**src/rtl/abus_slave_pkg.sv**
```systemverilog
// Shared abus encodings: slave FSM state constants and the error read-data pattern.
package abus_slave_pkg;

    typedef enum logic [1:0] {
        S_IDLE   = 2'd0,
        S_ACCESS = 2'd1,
        S_WAIT   = 2'd2,
        S_ACK    = 2'd3
    } abus_slv_state_e;

    localparam int ABUS_MAX_DW = 64;

    // Returned on a timed-out read; sliced down to the bus data width by each user.
    localparam logic [ABUS_MAX_DW-1:0] ABUS_ERR_DATA = '1;

    localparam int ABUS_WCNT_W = 8;

    function automatic logic [ABUS_WCNT_W-1:0] wait_sat_inc(input logic [ABUS_WCNT_W-1:0] cnt);
        return (cnt == {ABUS_WCNT_W{1'b1}}) ? cnt : cnt + 1'b1;
    endfunction

endpackage

```
**src/rtl/abus_addr_decode.sv**
```systemverilog
// Combinational window compare of a bus address against an aligned base; also used by
// the fabric's default-slave logic.
module abus_addr_decode
    import abus_slave_pkg::*;
#(
    parameter int                    ADDR_WIDTH = 16,
    parameter logic [ADDR_WIDTH-1:0] BASE_ADDR  = 16'h0100,
    parameter int                    LOCAL_AW   = 8
) (
    input  logic [ADDR_WIDTH-1:0] addr,
    output logic                  in_window,
    output logic [LOCAL_AW-1:0]   offset
);

    localparam logic [ADDR_WIDTH-LOCAL_AW-1:0] BASE_HI = BASE_ADDR[ADDR_WIDTH-1:LOCAL_AW];

    always_comb begin
        in_window = (addr[ADDR_WIDTH-1:LOCAL_AW] == BASE_HI);
        offset    = addr[LOCAL_AW-1:0];
    end

endmodule

```
**src/rtl/abus_slave.sv**
```systemverilog
// abus responder: turns a decoded bus order into one register-file strobe, waits for
// reg_ready with timeout/abort, and holds the acknowledge until the master drops abus_req.
module abus_slave
    import abus_slave_pkg::*;
#(
    parameter int                    ADDR_WIDTH = 16,
    parameter int                    DATA_WIDTH = 16,
    parameter logic [ADDR_WIDTH-1:0] BASE_ADDR  = 16'h0100,
    parameter int                    LOCAL_AW   = 8,
    parameter int                    WAIT_MAX   = 15
) (
    input  logic                  abus_clk,
    input  logic                  abus_rst,
    input  logic                  abus_req,
    input  logic                  abus_write,
    input  logic                  abus_read,
    input  logic                  abus_abort,
    input  logic [ADDR_WIDTH-1:0] abus_maddress,
    input  logic [DATA_WIDTH-1:0] abus_mwdata,
    output logic                  abus_ack,
    output logic [DATA_WIDTH-1:0] abus_srdata,
    output logic                  abus_sel,
    output logic                  abus_serr,
    output logic [LOCAL_AW-1:0]   reg_addr,
    output logic [DATA_WIDTH-1:0] reg_wdata,
    output logic                  reg_we,
    output logic                  reg_re,
    input  logic [DATA_WIDTH-1:0] reg_rdata,
    input  logic                  reg_ready
);

    localparam logic [ABUS_WCNT_W-1:0] WAIT_LIM = ABUS_WCNT_W'(WAIT_MAX);
    localparam logic [DATA_WIDTH-1:0]  ERR_DATA = ABUS_ERR_DATA[DATA_WIDTH-1:0];

    abus_slv_state_e         state_q, state_d;
    logic                    dir_wr_q, dir_wr_d;
    logic [LOCAL_AW-1:0]     addr_q, addr_d;
    logic [DATA_WIDTH-1:0]   wdata_q, wdata_d;
    logic                    sel_q, sel_d;
    logic                    serr_q, serr_d;
    logic [DATA_WIDTH-1:0]   srdata_q, srdata_d;
    logic [ABUS_WCNT_W-1:0]  cnt_q, cnt_d;

    logic                    in_window;
    logic [LOCAL_AW-1:0]     offset;
    logic                    hit;

    abus_addr_decode #(
        .ADDR_WIDTH (ADDR_WIDTH),
        .BASE_ADDR  (BASE_ADDR),
        .LOCAL_AW   (LOCAL_AW)
    ) u_decode (
        .addr      (abus_maddress),
        .in_window (in_window),
        .offset    (offset)
    );

    assign hit = abus_req & in_window;

    always_comb begin
        state_d  = state_q;
        dir_wr_d = dir_wr_q;
        addr_d   = addr_q;
        wdata_d  = wdata_q;
        sel_d    = sel_q;
        serr_d   = serr_q;
        srdata_d = srdata_q;
        cnt_d    = cnt_q;

        case (state_q)
            S_IDLE: begin
                if (hit) begin
                    if (abus_write ^ abus_read) begin
                        state_d  = S_ACCESS;
                        addr_d   = offset;
                        wdata_d  = abus_mwdata;
                        dir_wr_d = abus_write;
                        sel_d    = 1'b1;
                    end else if (abus_abort || (abus_write && abus_read)) begin
                        // Both orders at once is illegal and is answered like an abort.
                        state_d  = S_ACK;
                        sel_d    = 1'b1;
                        serr_d   = 1'b1;
                        srdata_d = '0;
                    end
                end
            end

            S_ACCESS: begin
                cnt_d   = '0;
                state_d = S_WAIT;
            end

            S_WAIT: begin
                if (reg_ready) begin
                    state_d = S_ACK;
                    if (!dir_wr_q) begin
                        srdata_d = reg_rdata;
                    end
                end else if (abus_abort) begin
                    state_d = S_ACK;
                    serr_d  = 1'b1;
                end else if (cnt_q + 1'b1 == WAIT_LIM) begin
                    // Timeout fires on the WAIT_MAX-th cycle spent waiting.
                    state_d = S_ACK;
                    serr_d  = 1'b1;
                    cnt_d   = WAIT_LIM;
                    if (!dir_wr_q) begin
                        srdata_d = ERR_DATA;
                    end
                end else begin
                    cnt_d = wait_sat_inc(cnt_q);
                end
            end

            S_ACK: begin
                if (!abus_req) begin
                    state_d  = S_IDLE;
                    sel_d    = 1'b0;
                    serr_d   = 1'b0;
                    srdata_d = '0;
                end
            end

            default: begin
                state_d = S_IDLE;
            end
        endcase
    end

    always_ff @(posedge abus_clk) begin
        if (abus_rst) begin
            state_q  <= S_IDLE;
            dir_wr_q <= 1'b0;
            addr_q   <= '0;
            wdata_q  <= '0;
            sel_q    <= 1'b0;
            serr_q   <= 1'b0;
            srdata_q <= '0;
            cnt_q    <= '0;
        end else begin
            state_q  <= state_d;
            dir_wr_q <= dir_wr_d;
            addr_q   <= addr_d;
            wdata_q  <= wdata_d;
            sel_q    <= sel_d;
            serr_q   <= serr_d;
            srdata_q <= srdata_d;
            cnt_q    <= cnt_d;
        end
    end

    // Strobes exist only in the single S_ACCESS cycle, so one per transfer at most.
    always_comb begin
        abus_ack    = (state_q == S_ACK);
        abus_sel    = sel_q;
        abus_serr   = serr_q;
        abus_srdata = srdata_q;
        reg_addr    = addr_q;
        reg_wdata   = wdata_q;
        reg_we      = (state_q == S_ACCESS) &&  dir_wr_q;
        reg_re      = (state_q == S_ACCESS) && !dir_wr_q;
    end

endmodule
```
**config.mk**
```make
export PLATFORM = asap7
export DESIGN_NAME = abus_slave
export DESIGN_NICKNAME = d
export VERILOG_FILES = /design/src/rtl/abus_slave_pkg.sv /design/src/rtl/abus_addr_decode.sv /design/src/rtl/abus_slave.sv
export SDC_FILE = /design/constraint.sdc
export NUM_CORES = 1
export LEC_CHECK = 0
export BUFFER_PORTS_ARGS = -buffer_cell BUFx2_ASAP7_75t_R
export CAP_MARGIN = 30
export CORE_ASPECT_RATIO = 1.5
export CORE_MARGIN = 1
export CORE_UTILIZATION = 45
export CORNER = WC
export DETAILED_ROUTE_END_ITERATION = 7
export HOLD_SLACK_MARGIN = 10.0
export PLACE_DENSITY = 0.78
export SETUP_SLACK_MARGIN = 30.0
export SLEW_MARGIN = 0
export SYNTH_ARGS = -nofsm -noshare
export SYNTH_HDL_FRONTEND = slang
export SYNTH_SLANG_ARGS = --single-unit
```
**constraint.sdc**
```tcl
# times in ps, capacitances in fF
create_clock -name abus_clk -period 670 [get_ports abus_clk]
set_input_delay 100.5 -clock abus_clk [delete_from_list [all_inputs] [get_ports abus_clk]]
set_output_delay 100.5 -clock abus_clk [all_outputs]
set_load 5 [all_outputs]
```
# After elaboration in Yosys (flattened, before gate mapping)
# Index checks and enable logic that the tools add are counted.
# Widths: inputs -> output; s select.
# word_totals
out_inout_bits,45
elab_cells,79
regBits,53
# classes
add_sub_neg,1
n_bitwise,2
eq_ne,19
mux,34
reduce_logical,15
# op_table
operator,n
$mux 16,9
$pmux 16 s3,1
$mux 8,4
$pmux 8 s2,1
$ne 3x3->1 const B,5
$mux 2,7
$ne 2x2->1 const B,7
$reduce_and 4->1,3
$mux 1,9
$add 8x1->8 const B,1
$eq 8x1->1 const B,1
$eq 8x4->1 const B,1
$eq 8x8->1 const B,1
$pmux 2 s4,1
$reduce_and 8->1,1
$reduce_and 7->1,1
$eq 2x2->1 const B,2
$ne 4x4->1 const B,1
$reduce_bool 2->1,2
$logic_and 1x1->1,3
$pmux 1 s3,1
$reduce_and 3->1,1
$reduce_bool 3->1,1
$eq 2x1->1 const B,1
6 further kinds,6

# Logic depth before layout (Yosys ltp)
# Gate-level depths: netlist of run 1.
# logic_depth
word_depth,6
ltp_mapped,9

# Modules after synthesis
# From an unflattened synthesis of run 1, not the netlist that was laid out.
# hier_totals
cells_unflattened,349
hier_area_um2,41.130
# by_module_without_submodules
module,cells_each,instances,area_per_inst_um2,seq_area_each_um2
abus_slave,336,1,39.949,15.455
abus_addr_decode,13,1,1.181,0.000

# Worst setup path before layout of run 1
# Ideal clock, no wire load.
# synth_path
kind,input -> register
startpoint,input abus_maddress[14]
endpoint,register dir_wr_q
path_buffers,2
required_ps,642.4
stages,7
setup_slack_ps,204.3
setup_time_ps,27.6
arrival_ps,438.1
cell_sequence,OR4x1 -> OR3x1 -> OR4x1 -> BUFx2 -> NAND2x1 -> OA211x2 -> BUFx2
# synth_between
elab_chain_len,3
# synth_lines
item,line,source
"start, declared",abus_slave.sv:18,"input logic [ADDR_WIDTH-1:0] abus_maddress,"
$eq 8x1->1,abus_addr_decode.sv:18,in_window = (addr[ADDR_WIDTH-1:LOCAL_AW] == BASE_HI);
$and 1x1->1,abus_slave.sv:58,assign hit = abus_req & in_window;
$reduce_and 3->1 (no source line),n/a,
"end signal, assigned",abus_slave.sv:143,dir_wr_q <= dir_wr_d;
"end, declared",abus_slave.sv:36,"logic dir_wr_q, dir_wr_d;"
# No other way between the ends.
# A chain may end at the register's enable or synchronous reset.

# Worst setup path in the final report of run 1
# layout_path
startpoint,register cnt_q[0]
endpoint,register srdata_q[6] (netlist: abus_srdata[6])
# layout_between
elab_chain_len,4
# layout_lines
item,line,source
"start, declared",abus_slave.sv:42,"logic [ABUS_WCNT_W-1:0] cnt_q, cnt_d;"
"start signal, assigned",abus_slave.sv:149,cnt_q <= cnt_d;
$add 8x1->8,abus_slave.sv:103,end else if (cnt_q + 1'b1 == WAIT_LIM) begin
$eq 8x4->1,abus_slave.sv:103,
$ne 3x3->1 (no source line),n/a,
$reduce_and 8->1 (no source line),n/a,
"end signal, assigned",abus_slave.sv:148,srdata_q <= srdata_d;
"end, declared",abus_slave.sv:41,"logic [DATA_WIDTH-1:0] srdata_q, srdata_d;"
# No other way between the ends.

==> report_table.html, run 1 <==
<table>
<tr><th>Metric</th><th>Value</th></tr>
<tr><th colspan="2">Clock network</th></tr>
<tr><td>Clock Path Buffers</td><td>2</td></tr>
<tr><td>H-tree depth</td><td>2</td></tr>
<tr><td>Worst-skew pair later-pin latency</td><td>roughly 86 ps</td></tr>
<tr><td>Root buffer selected by CTS</td><td>BUFx4_ASAP7_75t_R</td></tr>
<tr><td>CTS Hold Buffers Added</td><td>0</td></tr>
<tr><td>Clock transition at the register clock pins on the worst setup and hold paths after CTS</td><td>about 47 ps</td></tr>
<tr><td>CTS tree</td><td>done</td></tr>
<tr><td>Number of clock sinks seen by CTS</td><td>53</td></tr>
<tr><td>Post-CTS Setup Repair Bufs</td><td>0</td></tr>
<tr><td>CTS buffer count</td><td>5</td></tr>
<tr><td>Resize count post-CTS</td><td>0</td></tr>
<tr><th colspan="2">Critical path</th></tr>
<tr><td>Critical path buffers and inverters</td><td>0</td></tr>
<tr><td>Internal reg-to-reg setup slack</td><td>between 100 and 150 ps</td></tr>
<tr><td>Maximum fanout along the worst path</td><td>17</td></tr>
<tr><td>WP data required</td><td>755 ps</td></tr>
<tr><td>Kind of launch point of the worst setup path</td><td>flop</td></tr>
<tr><td>Worst path cell trace</td><td>OR5x1 -&gt; NAND3x1 -&gt; AND4x2 -&gt; NOR3x2 -&gt; AO21x2</td></tr>
<tr><td>Setup Crit Path Kind</td><td>flop to flop</td></tr>
<tr><td>Slowest stage cell on the critical path</td><td>DFFHQNx1_ASAP7_75t_R</td></tr>
<tr><td>Slowest stage delay, CP</td><td>approximately 120 ps</td></tr>
<tr><td>Signal arrival time at the worst endpoint</td><td>631 ps</td></tr>
<tr><td>Cell type group with the largest total delay on the critical path</td><td>simple AND/OR/NAND/NOR gates</td></tr>
<tr><td>Crit path capture type</td><td>flop</td></tr>
<tr><th colspan="2">Layout</th></tr>
<tr><td>Number of nets in the finished design</td><td>roughly 480</td></tr>
<tr><td>Ratio of cells with drive above 1 in the final layout</td><td>roughly half</td></tr>
<tr><td>Syn-to-layout area delta</td><td>14.0%</td></tr>
<tr><td>Number of inserted diodes</td><td>0</td></tr>
<tr><td>Final instance area</td><td>51.4 um^2</td></tr>
<tr><th colspan="2">Yosys</th></tr>
<tr><td>Average footprint of a synthesized cell</td><td>0.125 um^2</td></tr>
<tr><td>Post-synthesis simple-gate area fraction</td><td>between 20% and 30%</td></tr>
<tr><td>Net count after synthesis</td><td>~420</td></tr>
<tr><td>Xor/xnor cell area share of the yosys netlist</td><td>less than 1%</td></tr>
<tr><td>Synthesized area</td><td>45.1 um^2</td></tr>
<tr><td>Adder and majority cell fraction of the synthesized area</td><td>0%</td></tr>
<tr><td>Dominant combinational cell family by area after synthesis</td><td>compound AO/OA/AOI/OAI gates</td></tr>
<tr><td>Synthesis-stage register bit count</td><td>53</td></tr>
<tr><td>Warnings, synthesis</td><td>1</td></tr>
<tr><td>Compound-Gate Fraction of Synth Area</td><td>between 20% and 30%</td></tr>
<tr><td>Seq/Total Area, Yosys</td><td>between 30% and 40%</td></tr>
<tr><td>Number of library cell types mapped by synthesis</td><td>37</td></tr>
<tr><td>Cells after Synth</td><td>360</td></tr>
<tr><th colspan="2">Detailed routing</th></tr>
<tr><td>Detailed router's first-iteration violation count</td><td>28</td></tr>
<tr><td>Number of nets still failing antenna checks after routing</td><td>0</td></tr>
<tr><td>Number of vias per cell after detailed routing</td><td>slightly above 6</td></tr>
<tr><td>Mean routed wirelength per cell</td><td>approximately 1.7 um</td></tr>
<tr><td>Detailed-route via count</td><td>3135</td></tr>
<tr><td>Routed wire length</td><td>approximately 860 um</td></tr>
<tr><td>DRC violation count after routing</td><td>0</td></tr>
<tr><td>Pre-antenna DRT Iters</td><td>4</td></tr>
<tr><th colspan="2">Power</th></tr>
<tr><td>Worst vdd ir</td><td>between 1 and 1.5 mV</td></tr>
<tr><td>Share of total power in the clock network</td><td>31.0%</td></tr>
<tr><td>Portion of total power attributed to combinational logic</td><td>under 10%</td></tr>
<tr><td>P_sw</td><td>between 0.00002 and 0.00003 W</td></tr>
<tr><td>Static leakage</td><td>720 nW</td></tr>
<tr><td>Fraction of power spent switching nets</td><td>24.1%</td></tr>
<tr><td>Power per cell area</td><td>~2300 mW/mm^2</td></tr>
<tr><td>Seq pwr share</td><td>just over 60%</td></tr>
<tr><td>Internal power consumption</td><td>0.0000903 W</td></tr>
<tr><th colspan="2">STA</th></tr>
<tr><td>Fmax achieved</td><td>1830 MHz</td></tr>
<tr><td>Hold violation count in the final report</td><td>0</td></tr>
<tr><td>Worst-case headroom to the max-slew limit</td><td>33.4%</td></tr>
<tr><td>Clock period minus final worst setup slack</td><td>approximately 550 ps</td></tr>
<tr><td>Number of pins with negative max-slew slack in the final report</td><td>0</td></tr>
<tr><td>Setup_tns</td><td>0 ps</td></tr>
<tr><td>Setup Skew</td><td>approximately 5.7 ps</td></tr>
<tr><td>Final setup violating endpoints</td><td>0</td></tr>
<tr><td>Setup repair after global routing missed its margin</td><td>false</td></tr>
<tr><td>Transition time of the tightest slew-check pin</td><td>213 ps</td></tr>
<tr><td>Final period utilization</td><td>between 80% and 90%</td></tr>
<tr><th colspan="2">Floorplanning</th></tr>
<tr><td>Ports placed on the boundary</td><td>100</td></tr>
<tr><td>Rows</td><td>between 40 and 50</td></tr>
<tr><td>Die area</td><td>145 um^2</td></tr>
<tr><td>CORE AREA</td><td>just under 100 um^2</td></tr>
<tr><td>Chip Width</td><td>just over 10 um</td></tr>
<tr><td>Initial Util</td><td>around 46%</td></tr>
<tr><td>Vertical die dimension</td><td>14.3 um</td></tr>
<tr><th colspan="2">GRT</th></tr>
<tr><td>Vias in the first global route</td><td>3135</td></tr>
<tr><td>Total global-route track usage</td><td>between 7 and 8%</td></tr>
<tr><td>Remaining global-route overflow</td><td>0</td></tr>
<tr><td>Maximum number of pins on one net before global-route repair</td><td>roughly 50</td></tr>
<tr><td>Global-route wire length before repair</td><td>1400 um</td></tr>
<tr><th colspan="2">Placed design</th></tr>
<tr><td>Cell area after placement</td><td>slightly above 50 um^2</td></tr>
<tr><td>Number of buffers added on ports</td><td>99</td></tr>
<tr><td>Detailed-placement wirelength estimate</td><td>674 um</td></tr>
<tr><td>Routability Congestion</td><td>0.532</td></tr>
<tr><th colspan="2">Outcome</th></tr>
<tr><td>Status</td><td>complete, no violations</td></tr>
<tr><th colspan="2">Job</th></tr>
<tr><td>Max-cap check violation count</td><td>0</td></tr>
<tr><th colspan="2">Worst hold path</th></tr>
<tr><td>Path class of the lowest-slack min-delay path</td><td>input pin to flop</td></tr>
</table>
==> power groups by stage <==
stage | Sequential, W | Clock [W] | Combinational, W
CTS | 0.0000734 | 0.0000377 | 0.00000944
global route | 0.0000734 | 0.0000398 | 0.00000988
global placement | 0.0000767 | 0 | 0.00000929
finish | 0.0000734 | 0.0000372 | 0.00000938
floorplan | 0.0000767 | 0 | 0.00000472
detailed placement | 0.0000767 | 0 | 0.00000942
==> synth_stat cells <==
cell type	number	area (um^2)
BUFx5_ASAP7_75t_R	2	0.233
OR2x2_ASAP7_75t_R	3	0.262
AO21x2_ASAP7_75t_R	10	1.02
NAND2x1_ASAP7_75t_R	30	2.62
AO21x1_ASAP7_75t_R	14	1.22
AO221x1_ASAP7_75t_R	1	0.146
BUFx3_ASAP7_75t_R	2	0.175
BUFx10_ASAP7_75t_R	1	0.204
NOR2x1_ASAP7_75t_R	22	1.92
OR3x2_ASAP7_75t_R	1	0.102
NOR3x2_ASAP7_75t_R	1	0.292
BUFx6f_ASAP7_75t_R	1	0.146
OAI21x1_ASAP7_75t_R	2	0.233
AND4x1_ASAP7_75t_R	2	0.204
NAND3x1_ASAP7_75t_R	1	0.160
NOR3x1_ASAP7_75t_R	1	0.160
BUFx12f_ASAP7_75t_R	3	0.787
OA211x2_ASAP7_75t_R	28	3.27
OR3x1_ASAP7_75t_R	6	0.525
AND4x2_ASAP7_75t_R	2	0.233
AND3x1_ASAP7_75t_R	9	0.787
AOI21x1_ASAP7_75t_R	6	0.700
OR4x2_ASAP7_75t_R	1	0.117
DFFHQNx1_ASAP7_75t_R	53	15.5
OR5x1_ASAP7_75t_R	4	0.467
INVx1_ASAP7_75t_R	57	2.49
AO31x2_ASAP7_75t_R	1	0.233
BUFx2_ASAP7_75t_R	38	2.77
BUFx4f_ASAP7_75t_R	3	0.350
AOI211x1_ASAP7_75t_R	2	0.350
OR4x1_ASAP7_75t_R	6	0.612
AND2x2_ASAP7_75t_R	7	0.612
OA21x2_ASAP7_75t_R	20	2.04
XOR2x2_ASAP7_75t_R	1	0.160
AOI221x1_ASAP7_75t_R	1	0.204
AND5x1_ASAP7_75t_R	1	0.117
OA31x2_ASAP7_75t_R	17	3.72
==> worst paths after layout <==
check	end	depth (start not counted)	from
worst min-delay path	reg_wdata[12]	2	abus_mwdata[12]
worst max register to register	abus_srdata[6]	5	cnt_q[0]
worst max-delay path	abus_srdata[6]	5	cnt_q[0]
worst min register to register	cnt_q[4]	1	cnt_q[4]
==> final cells by class <==
| type | count | area (um^2) |
|---|---|---|
| clock buffer | 5 | 0.510 |
| timing repair buffer | 104 | 7.60 |
| multi-input combinational | 200 | 22.5 |
| inverter | 57 | 2.49 |
| clock inverter | 3 | 0.262 |
| tap | 90 | 2.62 |
| fill | 539 | 47.0 |
| sequential | 53 | 15.5 |
==> stage by stage <==
stage / std cells / hold slack [ps] / utilization, % / setup WS, ps / total power, W
4_1_cts: 512 / 54.5 / 52.3 / 122 / 0.000121
3_3_place_gp: 504 / 92.2 / 51.5 / 144 / 0.0000860
3_5_place_dp: 504 / 93.7 / 51.5 / 129 / 0.0000861
5_1_grt: 512 / 49.6 / 52.3 / 102 / 0.000123
6_report: 512 / 56.1 / 52.3 / 123 / 0.000120
2_1_floorplan: 360 / 86.7 / - / 204 / 0.0000814
==> placed cells by master (no fill, tap or decap) <==
| cell | n |
|---|---|
| AND2x2_ASAP7_75t_R | 7 |
| AND3x1_ASAP7_75t_R | 9 |
| AND4x1_ASAP7_75t_R | 2 |
| AND4x2_ASAP7_75t_R | 2 |
| AND5x1_ASAP7_75t_R | 1 |
| AO21x1_ASAP7_75t_R | 14 |
| AO21x2_ASAP7_75t_R | 10 |
| AO221x1_ASAP7_75t_R | 1 |
| AO31x2_ASAP7_75t_R | 1 |
| AOI211x1_ASAP7_75t_R | 2 |
| AOI21x1_ASAP7_75t_R | 6 |
| AOI221x1_ASAP7_75t_R | 1 |
| BUFx2_ASAP7_75t_R | 103 |
| BUFx3_ASAP7_75t_R | 1 |
| BUFx4_ASAP7_75t_R | 5 |
| DFFHQNx1_ASAP7_75t_R | 53 |
| INVx1_ASAP7_75t_R | 57 |
| INVx3_ASAP7_75t_R | 2 |
| INVx6_ASAP7_75t_R | 1 |
| NAND2x1_ASAP7_75t_R | 30 |
| NAND3x1_ASAP7_75t_R | 1 |
| NOR2x1_ASAP7_75t_R | 22 |
| NOR3x1_ASAP7_75t_R | 1 |
| NOR3x2_ASAP7_75t_R | 1 |
| OA211x2_ASAP7_75t_R | 28 |
| OA21x2_ASAP7_75t_R | 20 |
| OA31x2_ASAP7_75t_R | 17 |
| OAI21x1_ASAP7_75t_R | 2 |
| OR2x2_ASAP7_75t_R | 3 |
| OR3x1_ASAP7_75t_R | 6 |
| OR3x2_ASAP7_75t_R | 1 |
| OR4x1_ASAP7_75t_R | 6 |
| OR4x2_ASAP7_75t_R | 1 |
| OR5x1_ASAP7_75t_R | 4 |
| XOR2x2_ASAP7_75t_R | 1 |
==> logic make-up (layout without fill, tap and decap cells) <==
kind of cell / after synthesis / after routing
buf+inv: 107 / 169
simple gates: 97 / 97
flops: 53 / 53
xor+xnor: 1 / 1
compound gates: 102 / 102
==> flip-flops by register name, summed over array words and instances (netlist names) <==
signal	flops
abus_sel	1
abus_serr	1
abus_srdata	16
cnt_q	8
dir_wr_q	1
reg_addr	8
reg_wdata	16
state_q	2
==> per-layer routing <==
| layer | GRT usage (%) | up-vias | wire length (um) |
|---|---|---|---|
| M1 | - | 1303 | - |
| M2 | 14.3 | 1600 | 289 |
| M3 | 14.3 | 202 | 406 |
| M4 | 4.83 | 30 | 128 |
| M5 | 2.41 | 0 | 33 |
| M6 | 0 | 0 | 0 |
| M7 | 0 | - | 0 |
Note: power is estimated with default switching activity, not from simulation.
==> inputs of run 2 (changes only) <==
==> constraint.sdc (replaced) <==
# times in ps, capacitances in fF
create_clock -name abus_clk -period 520 [get_ports abus_clk]
set_input_delay 78 -clock abus_clk [delete_from_list [all_inputs] [get_ports abus_clk]]
set_output_delay 78 -clock abus_clk [all_outputs]
set_load 5 [all_outputs]
==> report_table.html, run 2 (synthesis results as in run 1) <==
<table>
<tr><th>Metric</th><th>Value</th></tr>
<tr><th colspan="2">Placed design</th></tr>
<tr><td>Routability Congestion</td><td>0.534 (was 0.532)</td></tr>
<tr><td>Detailed-placement wirelength estimate</td><td>688 um (was 674 um)</td></tr>
<tr><td>Number of buffers added on ports</td><td>99 (unchanged)</td></tr>
<tr><th colspan="2">Clock network</th></tr>
<tr><td>Clock Path Buffers</td><td>2 (unchanged)</td></tr>
<tr><td>Worst-skew pair later-pin latency</td><td>85 ps (was 86 ps)</td></tr>
<tr><td>Root buffer selected by CTS</td><td>BUFx4_ASAP7_75t_R (unchanged)</td></tr>
<tr><td>CTS tree</td><td>done (unchanged)</td></tr>
<tr><td>CTS buffer count</td><td>5 (unchanged)</td></tr>
<tr><td>Clock transition at the register clock pins on the worst setup and hold paths after CTS</td><td>43 ps (was 47 ps)</td></tr>
<tr><td>Resize count post-CTS</td><td>0 (unchanged)</td></tr>
<tr><td>CTS Hold Buffers Added</td><td>0 (unchanged)</td></tr>
<tr><td>Number of clock sinks seen by CTS</td><td>53 (unchanged)</td></tr>
<tr><td>H-tree depth</td><td>2 (unchanged)</td></tr>
<tr><th colspan="2">Power</th></tr>
<tr><td>Fraction of power spent switching nets</td><td>22.6% (was 24.1%)</td></tr>
<tr><td>Post-layout power</td><td>0.000154 W (was 0.000120 W)</td></tr>
<tr><td>Portion of total power attributed to combinational logic</td><td>7.9% (was 7.8%)</td></tr>
<tr><td>Seq pwr share</td><td>61.3% (was 61.2%)</td></tr>
<tr><td>Share of total power in the clock network</td><td>30.8% (was 31.0%)</td></tr>
<tr><td>Worst vdd ir</td><td>0.940 mV (was 1.12 mV)</td></tr>
<tr><td>Static leakage</td><td>763 nW (was 720 nW)</td></tr>
<tr><td>Internal power consumption</td><td>0.000119 W (was 0.0000903 W)</td></tr>
<tr><td>P_sw</td><td>0.0000348 W (was 0.0000289 W)</td></tr>
<tr><td>Power per cell area</td><td>2930 mW/mm^2 (was 2330 mW/mm^2)</td></tr>
<tr><th colspan="2">Critical path</th></tr>
<tr><td>Worst R2R Start</td><td>cnt_q[2] (was cnt_q[0])</td></tr>
<tr><td>Depth of the worst register-to-register path</td><td>6 (was 5)</td></tr>
<tr><td>Crit path capture type</td><td>primary output (was flop)</td></tr>
<tr><td>Maximum fanout along the worst path</td><td>7 (was 17)</td></tr>
<tr><td>Kind of launch point of the worst setup path</td><td>flop (unchanged)</td></tr>
<tr><td>Signal arrival time at the worst endpoint</td><td>398 ps (was 631 ps)</td></tr>
<tr><td>Internal reg-to-reg setup slack</td><td>46 ps (was 123 ps)</td></tr>
<tr><td>Setup Crit Path Kind</td><td>flop to primary output (was flop to flop)</td></tr>
<tr><td>WP data required</td><td>442 ps (was 755 ps)</td></tr>
<tr><td>Worst reg2reg endpoint</td><td>cnt_q[5] (was abus_srdata[6])</td></tr>
<tr><th colspan="2">Worst hold path</th></tr>
<tr><td>Hold path endpoint</td><td>reg_wdata[7] (was reg_wdata[12])</td></tr>
<tr><td>Worst hold start</td><td>abus_mwdata[7] (was abus_mwdata[12])</td></tr>
<tr><td>Path class of the lowest-slack min-delay path</td><td>input pin to flop (unchanged)</td></tr>
<tr><td>Worst hold path stage count</td><td>2 (unchanged)</td></tr>
<tr><th colspan="2">Detailed routing</th></tr>
<tr><td>Routed wire length</td><td>879 um (was 857 um)</td></tr>
<tr><td>DRC violation count after routing</td><td>0 (unchanged)</td></tr>
<tr><td>Detailed-route via count</td><td>3236 (was 3135)</td></tr>
<tr><td>M3 wire length</td><td>429 um (was 406 um)</td></tr>
<tr><td>Highest metal layer with signal wires</td><td>M5 (unchanged)</td></tr>
<tr><td>Mean routed wirelength per cell</td><td>1.68 um (was 1.67 um)</td></tr>
<tr><td>Routed length on M4</td><td>118 um (was 128 um)</td></tr>
<tr><td>Detailed router's first-iteration violation count</td><td>61 (was 28)</td></tr>
<tr><td>Number of vias per cell after detailed routing</td><td>6.18 (was 6.12)</td></tr>
<tr><td>Number of nets still failing antenna checks after routing</td><td>0 (unchanged)</td></tr>
<tr><td>Pre-antenna DRT Iters</td><td>3 (was 4)</td></tr>
<tr><td>M2 routed wirelength after detailed routing</td><td>296 um (was 289 um)</td></tr>
<tr><th colspan="2">Floorplanning</th></tr>
<tr><td>Chip Width</td><td>10.2 um (unchanged)</td></tr>
<tr><td>Rows</td><td>45 (unchanged)</td></tr>
<tr><td>Initial Util</td><td>45.8% (unchanged)</td></tr>
<tr><td>Ports placed on the boundary</td><td>100 (unchanged)</td></tr>
<tr><td>Vertical die dimension</td><td>14.3 um (unchanged)</td></tr>
<tr><td>Die area</td><td>145 um^2 (unchanged)</td></tr>
<tr><td>CORE AREA</td><td>98.4 um^2 (unchanged)</td></tr>
<tr><th colspan="2">GRT</th></tr>
<tr><td>Global-route wire length before repair</td><td>1430 um (was 1400 um)</td></tr>
<tr><td>Remaining global-route overflow</td><td>0 (unchanged)</td></tr>
<tr><td>Total global-route track usage</td><td>7.45% (was 7.31%)</td></tr>
<tr><td>Maximum number of pins on one net before global-route repair</td><td>31 (was 51)</td></tr>
<tr><td>Vias in the first global route</td><td>3253 (was 3135)</td></tr>
<tr><th colspan="2">Layout</th></tr>
<tr><td>Ratio of cells with drive above 1 in the final layout</td><td>49.8% (was 48.3%)</td></tr>
<tr><td>Filler Cell Count</td><td>547 (was 539)</td></tr>
<tr><td>Most common cell after layout, fill and taps aside</td><td>BUFx2_ASAP7_75t_R (unchanged)</td></tr>
<tr><td>Syn-to-layout area delta</td><td>16.8% (was 14.0%)</td></tr>
<tr><td>Number of inserted diodes</td><td>0 (unchanged)</td></tr>
<tr><td>Number of nets in the finished design</td><td>488 (was 476)</td></tr>
<tr><td>Commonest cells after routing, fill and taps aside</td><td>108 x BUFx2_ASAP7_75t_R, 57 x INVx1_ASAP7_75t_R, 53 x DFFHQNx1_ASAP7_75t_R (was 103 x BUFx2_ASAP7_75t_R, 57 x INVx1_ASAP7_75t_R, 53 x DFFHQNx1_ASAP7_75t_R)</td></tr>
<tr><th colspan="2">STA</th></tr>
<tr><td>Setup Skew</td><td>6.05 ps (was 5.71 ps)</td></tr>
<tr><td>Clock period minus final worst setup slack</td><td>between 400 and 500 ps</td></tr>
<tr><td>Number of pins with negative max-slew slack in the final report</td><td>0 (unchanged)</td></tr>
<tr><td>Worst hold slack across all endpoints</td><td>36.0 ps (was 56.1 ps)</td></tr>
<tr><td>Setup repair after global routing missed its margin</td><td>false (unchanged)</td></tr>
<tr><td>Transition time of the tightest slew-check pin</td><td>176 ps (was 213 ps)</td></tr>
<tr><td>Fmax achieved</td><td>approximately 2100 MHz</td></tr>
<tr><td>Setup_tns</td><td>0 ps (unchanged)</td></tr>
<tr><td>Final period utilization</td><td>between 90% and 100%</td></tr>
<tr><td>Worst-case headroom to the max-slew limit</td><td>45.0% (was 33.4%)</td></tr>
<tr><td>Final setup violating endpoints</td><td>0 (unchanged)</td></tr>
<tr><td>Hold violation count in the final report</td><td>0 (unchanged)</td></tr>
<tr><th colspan="2">Outcome</th></tr>
<tr><td>Status</td><td>complete, no violations (unchanged)</td></tr>
<tr><th colspan="2">Job</th></tr>
<tr><td>Max-cap check violation count</td><td>0 (unchanged)</td></tr>
</table>
## run 2: worst max-delay path, stage by stage (launching register included)
cell and delay [ps]:
DFFHQNx1_ASAP7_75t_R 116, BUFx2_ASAP7_75t_R 59, INVx1_ASAP7_75t_R 42, AND3x1_ASAP7_75t_R 51, BUFx2_ASAP7_75t_R 45
## run 2: how the worst max path moves through the flow
stage / end / start / cells past startpoint / slack [ps]
3_3_place_gp: abus_srdata[4] / cnt_q[3] / 5 / 28
2_1_floorplan: abus_srdata[0] / cnt_q[1] / 8 / 55
6_report: reg_re / state_q[0] / 4 / 44
5_1_grt: reg_re / state_q[0] / 4 / 32
3_5_place_dp: abus_srdata[0] / cnt_q[3] / 5 / 19
4_1_cts: cnt_q[5] / cnt_q[3] / 6 / 44
## run 2: layer usage
metal | GRT usage (%) | vias to the layer above
M2 | 13.9 | 1684
M4 | 4.68 | 36
M1 | - | 1327
M7 | 0 | -
M3 | 15.1 | 189
M6 | 0 | 0
M5 | 2.69 | 0
## run 2: final cells by class
cell class                 count  area, um^2  area share [%]
tap                           90        2.62            4.98
multi-input combinational    200        22.5            42.7
inverter                      57        2.49            4.73
sequential                    53        15.5            29.3
clock buffer                   7       0.700            1.33
timing repair buffer         116        8.85            16.8
clock inverter                 1      0.0729           0.138
## run 2: per-stage QoR
step	area (um^2)	setup slack (ps)	cells	util, %
2_1_floorplan	45.1	55.1	360	-
3_3_place_gp	51.3	27.7	511	52.1
3_5_place_dp	51.3	18.7	511	52.1
4_1_cts	52.5	43.7	522	53.4
5_1_grt	52.7	31.7	524	53.5
6_report	52.7	43.9	524	53.5
## run 2: what timing repair did
item / in CTS / in global routing
pin swaps: 1 / 0
setup buffers: 3 / 2
setup endpoints to repair: 16 / 1
hold endpoints to repair: 0 / 0
## run 2: power by group through the flow
stage               clock network [W]   logic (W)  registers (W)
finish                      0.0000476   0.0000122      0.0000946
global route                0.0000517   0.0000128      0.0000945
CTS                         0.0000487   0.0000122      0.0000946
detailed placement                  0   0.0000122      0.0000988
global placement                    0   0.0000120      0.0000988
floorplan                           0  0.00000592      0.0000988
==> inputs of run 3 (changes only) <==
--- a/config.mk
+++ b/config.mk
@@ -5,8 +5,9 @@
 export SDC_FILE = /design/constraint.sdc
 export NUM_CORES = 1
 export LEC_CHECK = 0
+export ABC_AREA = 1
 export BUFFER_PORTS_ARGS = -buffer_cell BUFx2_ASAP7_75t_R
-export CAP_MARGIN = 30
+export CAP_MARGIN = 20
 export CORE_ASPECT_RATIO = 1.5
 export CORE_MARGIN = 1
 export CORE_UTILIZATION = 45
==> report_table.html, run 3 <==
<table>
<tr><th>Metric</th><th>Value</th></tr>
<tr><th colspan="2">Outcome</th></tr>
<tr><td>Status</td><td>complete, no violations (unchanged)</td></tr>
<tr><th colspan="2">STA</th></tr>
<tr><td>Final period utilization</td><td>90.9% (was 91.6%)</td></tr>
<tr><td>Number of pins with negative max-slew slack in the final report</td><td>0 (unchanged)</td></tr>
<tr><td>Transition time of the tightest slew-check pin</td><td>239 ps (was 176 ps)</td></tr>
<tr><td>Setup_tns</td><td>0 ps (unchanged)</td></tr>
<tr><td>Clock period minus final worst setup slack</td><td>473 ps (was 476 ps)</td></tr>
<tr><td>Fmax achieved</td><td>2120 MHz (was 2100 MHz)</td></tr>
<tr><td>Hold violation count in the final report</td><td>0 (unchanged)</td></tr>
<tr><td>Final setup violating endpoints</td><td>0 (unchanged)</td></tr>
<tr><td>Worst hold slack across all endpoints</td><td>27.0 ps (was 36.0 ps)</td></tr>
<tr><td>Setup repair after global routing missed its margin</td><td>false (unchanged)</td></tr>
<tr><td>Setup Skew</td><td>6.20 ps (was 6.05 ps)</td></tr>
<tr><td>Worst-case headroom to the max-slew limit</td><td>25.4% (was 45.0%)</td></tr>
<tr><th colspan="2">Layout</th></tr>
<tr><td>Commonest cells after routing, fill and taps aside</td><td>113 x BUFx2_ASAP7_75t_R, 68 x OA21x2_ASAP7_75t_R, 65 x INVx1_ASAP7_75t_R (was 108 x BUFx2_ASAP7_75t_R, 57 x INVx1_ASAP7_75t_R, 53 x DFFHQNx1_ASAP7_75t_R)</td></tr>
<tr><td>Syn-to-layout area delta</td><td>24.1% (was 16.8%)</td></tr>
<tr><td>Most common cell after layout, fill and taps aside</td><td>BUFx2_ASAP7_75t_R (unchanged)</td></tr>
<tr><td>Number of inserted diodes</td><td>0 (unchanged)</td></tr>
<tr><td>Number of nets in the finished design</td><td>527 (was 488)</td></tr>
<tr><td>Ratio of cells with drive above 1 in the final layout</td><td>45.5% (was 49.8%)</td></tr>
<tr><th colspan="2">Detailed routing</th></tr>
<tr><td>Detailed-route via count</td><td>3383 (was 3236)</td></tr>
<tr><td>Mean routed wirelength per cell</td><td>1.61 um (was 1.68 um)</td></tr>
<tr><td>Routed length on M4</td><td>123 um (was 118 um)</td></tr>
<tr><td>Number of vias per cell after detailed routing</td><td>6.01 (was 6.18)</td></tr>
<tr><td>DRC violation count after routing</td><td>0 (unchanged)</td></tr>
<tr><td>Number of nets still failing antenna checks after routing</td><td>0 (unchanged)</td></tr>
<tr><td>M2 routed wirelength after detailed routing</td><td>300 um (was 296 um)</td></tr>
<tr><td>Detailed router's first-iteration violation count</td><td>44 (was 61)</td></tr>
<tr><td>Pre-antenna DRT Iters</td><td>2 (was 3)</td></tr>
<tr><td>M3 wire length</td><td>439 um (was 429 um)</td></tr>
<tr><td>Routed wire length</td><td>905 um (was 879 um)</td></tr>
<tr><th colspan="2">Placed design</th></tr>
<tr><td>Detailed-placement wirelength estimate</td><td>722 um (was 688 um)</td></tr>
<tr><td>Routability Congestion</td><td>0.541 (was 0.534)</td></tr>
<tr><td>Number of buffers added on ports</td><td>99 (unchanged)</td></tr>
<tr><th colspan="2">Yosys</th></tr>
<tr><td>Synthesis-stage register bit count</td><td>53 (unchanged)</td></tr>
<tr><td>Average footprint of a synthesized cell</td><td>0.124 um^2 (was 0.125 um^2)</td></tr>
<tr><td>Post-synthesis cell type with the largest combined area</td><td>DFFHQNx1_ASAP7_75t_R (unchanged)</td></tr>
<tr><td>Number of library cell types mapped by synthesis</td><td>25 (was 37)</td></tr>
<tr><td>Synthesized area</td><td>45.3 um^2 (was 45.1 um^2)</td></tr>
<tr><td>Share of the synthesized area in the top cell type</td><td>34.1% (was 34.3%)</td></tr>
<tr><td>Main flop type after synthesis</td><td>DFFHQNx1_ASAP7_75t_R (unchanged)</td></tr>
<tr><td>Seq/Total Area, Yosys</td><td>34.1% (was 34.3%)</td></tr>
<tr><td>Fraction of registers with async set/reset</td><td>0% (unchanged)</td></tr>
<tr><td>Net count after synthesis</td><td>422 (was 415)</td></tr>
<tr><td>Post-synth top cells</td><td>68 x OA21x2_ASAP7_75t_R, 65 x INVx1_ASAP7_75t_R, 53 x DFFHQNx1_ASAP7_75t_R (was 57 x INVx1_ASAP7_75t_R, 53 x DFFHQNx1_ASAP7_75t_R, 38 x BUFx2_ASAP7_75t_R)</td></tr>
<tr><td>Leading cell type by number of instances after synthesis</td><td>OA21x2_ASAP7_75t_R (was INVx1_ASAP7_75t_R)</td></tr>
<tr><td>Cells after Synth</td><td>367 (was 360)</td></tr>
<tr><td>Dominant cells by area after synthesis</td><td>DFFHQNx1_ASAP7_75t_R 34%, OA21x2_ASAP7_75t_R 15%, AOI21x1_ASAP7_75t_R 8.5% (was DFFHQNx1_ASAP7_75t_R 34%, OA31x2_ASAP7_75t_R 8.2%, OA211x2_ASAP7_75t_R 7.2%)</td></tr>
<tr><td>Warnings, synthesis</td><td>1 (unchanged)</td></tr>
<tr><th colspan="2">Critical path</th></tr>
<tr><td>Kind of launch point of the worst setup path</td><td>flop (unchanged)</td></tr>
<tr><td>WP data required</td><td>580 ps (was 442 ps)</td></tr>
<tr><td>Setup Crit Path Kind</td><td>flop to flop (was flop to primary output)</td></tr>
<tr><td>Slowest stage cell on the critical path</td><td>DFFHQNx1_ASAP7_75t_R (unchanged)</td></tr>
<tr><td>Maximum fanout along the worst path</td><td>16 (was 7)</td></tr>
<tr><td>Worst R2R Start</td><td>cnt_q[0] (was cnt_q[2])</td></tr>
<tr><td>Depth of the worst register-to-register path</td><td>10 (was 6)</td></tr>
<tr><td>Worst path cell trace</td><td>BUFx3 -&gt; NOR3x1 -&gt; NAND2x1 -&gt; NAND2x1 -&gt; AND2x2 -&gt; AOI21x1 -&gt; OAI21x1 -&gt; BUFx5 -&gt; NAND3x1 -&gt; AOI21x1 (was BUFx2 -&gt; INVx1 -&gt; AND3x1 -&gt; BUFx2)</td></tr>
<tr><td>Crit path capture type</td><td>flop (was primary output)</td></tr>
<tr><td>Critical path buffers and inverters</td><td>2 (was 3)</td></tr>
<tr><td>Slowest stage delay, CP</td><td>110 ps (was 116 ps)</td></tr>
<tr><td>Cell type group with the largest total delay on the critical path</td><td>simple AND/OR/NAND/NOR gates (was buffers and inverters)</td></tr>
<tr><td>Worst reg2reg endpoint</td><td>abus_srdata[6] (was cnt_q[5])</td></tr>
<tr><td>Internal reg-to-reg setup slack</td><td>47 ps (was 46 ps)</td></tr>
<tr><td>Signal arrival time at the worst endpoint</td><td>533 ps (was 398 ps)</td></tr>
<tr><th colspan="2">Power</th></tr>
<tr><td>P_sw</td><td>0.0000536 W (was 0.0000348 W)</td></tr>
<tr><td>Fraction of power spent switching nets</td><td>28.6% (was 22.6%)</td></tr>
<tr><td>Internal power consumption</td><td>0.000133 W (was 0.000119 W)</td></tr>
<tr><td>Worst vdd ir</td><td>1.48 mV (was 0.940 mV)</td></tr>
<tr><td>Power per cell area</td><td>3330 mW/mm^2 (was 2930 mW/mm^2)</td></tr>
<tr><td>Seq pwr share</td><td>51.5% (was 61.3%)</td></tr>
<tr><td>Share of total power in the clock network</td><td>28.7% (was 30.8%)</td></tr>
<tr><td>Portion of total power attributed to combinational logic</td><td>19.8% (was 7.9%)</td></tr>
<tr><td>Static leakage</td><td>742 nW (was 763 nW)</td></tr>
<tr><th colspan="2">GRT</th></tr>
<tr><td>Total global-route track usage</td><td>7.87% (was 7.45%)</td></tr>
<tr><td>Maximum number of pins on one net before global-route repair</td><td>28 (was 31)</td></tr>
<tr><td>Vias in the first global route</td><td>3406 (was 3253)</td></tr>
<tr><td>Global-route wire length before repair</td><td>1480 um (was 1430 um)</td></tr>
<tr><td>Remaining global-route overflow</td><td>0 (unchanged)</td></tr>
<tr><th colspan="2">Floorplanning</th></tr>
<tr><td>Die area</td><td>146 um^2 (was 145 um^2)</td></tr>
<tr><td>Ports placed on the boundary</td><td>100 (unchanged)</td></tr>
<tr><td>Vertical die dimension</td><td>14.3 um (about the same)</td></tr>
<tr><td>Rows</td><td>45 (unchanged)</td></tr>
<tr><td>CORE AREA</td><td>99.1 um^2 (was 98.4 um^2)</td></tr>
<tr><td>Initial Util</td><td>45.8% (about the same)</td></tr>
<tr><td>Chip Width</td><td>10.2 um (about the same)</td></tr>
<tr><th colspan="2">Clock network</th></tr>
<tr><td>CTS buffer count</td><td>5 (unchanged)</td></tr>
<tr><td>Number of clock sinks seen by CTS</td><td>53 (unchanged)</td></tr>
<tr><td>Clock transition at the register clock pins on the worst setup and hold paths after CTS</td><td>47 ps (was 43 ps)</td></tr>
<tr><td>Clock Path Buffers</td><td>2 (unchanged)</td></tr>
<tr><td>CTS tree</td><td>done (unchanged)</td></tr>
<tr><td>H-tree depth</td><td>2 (unchanged)</td></tr>
<tr><td>CTS Hold Buffers Added</td><td>0 (unchanged)</td></tr>
<tr><td>Root buffer selected by CTS</td><td>BUFx4_ASAP7_75t_R (unchanged)</td></tr>
<tr><td>Worst-skew pair later-pin latency</td><td>87 ps (was 85 ps)</td></tr>
<tr><th colspan="2">Worst hold path</th></tr>
<tr><td>Path class of the lowest-slack min-delay path</td><td>input pin to flop (unchanged)</td></tr>
<tr><td>Worst hold path stage count</td><td>2 (unchanged)</td></tr>
<tr><td>Hold path endpoint</td><td>dir_wr_q (was reg_wdata[7])</td></tr>
<tr><td>Worst hold start</td><td>abus_write (was abus_mwdata[7])</td></tr>
<tr><th colspan="2">Job</th></tr>
<tr><td>Max-cap check violation count</td><td>0 (unchanged)</td></tr>
</table>
==> run 3: changes by cell type in the layout (fill, tap and decap cells not counted), moves of 8 or more <==
cell,previous run,this run
OAI21x1_ASAP7_75t_R,2,28
INVx1_ASAP7_75t_R,57,65
AO21x1_ASAP7_75t_R,14,3
AOI21x1_ASAP7_75t_R,6,33
AO21x2_ASAP7_75t_R,10,1
NAND2x1_ASAP7_75t_R,30,18
OA21x2_ASAP7_75t_R,20,68
NAND3x1_ASAP7_75t_R,1,20
OA211x2_ASAP7_75t_R,28,0
OA31x2_ASAP7_75t_R,17,0
==> run 3: worst register-to-register path, delay by kind of cell (launching register included) <==
kind	cells	stage delay, ps
compound gates	3	56
buf+inv	2	110
flops	1	110
simple gates	5	172
==> run 3: what timing repair did <==
| action | 4_1_cts | 5_1_grt |
|---|---|---|
| setup endpoints to repair | 16 | 24 |
| setup buffers | 1 | 5 |
| endpoints found under the hold margin | 0 | 0 |
| gates resized for setup | 0 | 2 |
| pin swaps | 0 | 0 |
==> run 3: worst max path at each step <==
stage,depth (start not counted),to,from
2_1_floorplan,8,abus_srdata[0],state_q[1]
3_3_place_gp,11,abus_srdata[10],cnt_q[0]
3_5_place_dp,11,abus_srdata[11],cnt_q[0]
4_1_cts,8,cnt_q[2],state_q[0]
5_1_grt,10,abus_srdata[8],cnt_q[0]
6_report,10,abus_srdata[6],cnt_q[0]
==> run 3: cell families after synthesis <==
family          after synthesis  share of synthesized area [%]
simple gates                 91                           22.7
buf+inv                      88                           10.6
flops                        53                           34.1
xor+xnor                      2                          0.708
compound gates              133                           31.8
==> run 3: power by group through the flow <==
stage / logic [W] / clock network (W) / registers (W)
2_1_floorplan: 0.0000278 / 0 / 0.000101
3_3_place_gp: 0.0000361 / 0 / 0.000101
3_5_place_dp: 0.0000364 / 0 / 0.000101
4_1_cts: 0.0000366 / 0.0000546 / 0.0000964
5_1_grt: 0.0000388 / 0.0000575 / 0.0000964
6_report: 0.0000371 / 0.0000538 / 0.0000963
==> run 3: per-layer routing <==
layer,vias to the layer above,GRT usage [%],share of wire (%)
M7,-,0,0
M6,0,0,0
M5,0,3.11,4.5
M4,37,4.97,14
M3,197,15.8,49
M2,1751,14.6,33
M1,1398,-,-
==> run 3: metrics by stage <==
step	utilization, %	cells	power (W)	cell area, um^2	setup WS, ps
after floorplan	-	367	0.000128	45.3	42.7
after global placement	55.1	549	0.000137	54.6	38.2
after detailed placement	55.1	549	0.000137	54.6	27.7
after CTS	56.3	558	0.000188	55.8	31.6
after global routing	56.8	563	0.000193	56.2	33.0
final	56.8	563	0.000187	56.2	47.2
==> run 3: layout make-up <==
cell class,count,area [um^2]
flip-flops and latches,53,15.5
fillers,520,42.8
multi-input cells,226,25.1
clock buffers,6,0.714
clock inverters,2,0.394
inverters,66,2.93
repair buffers,120,9.03
well taps,90,2.62
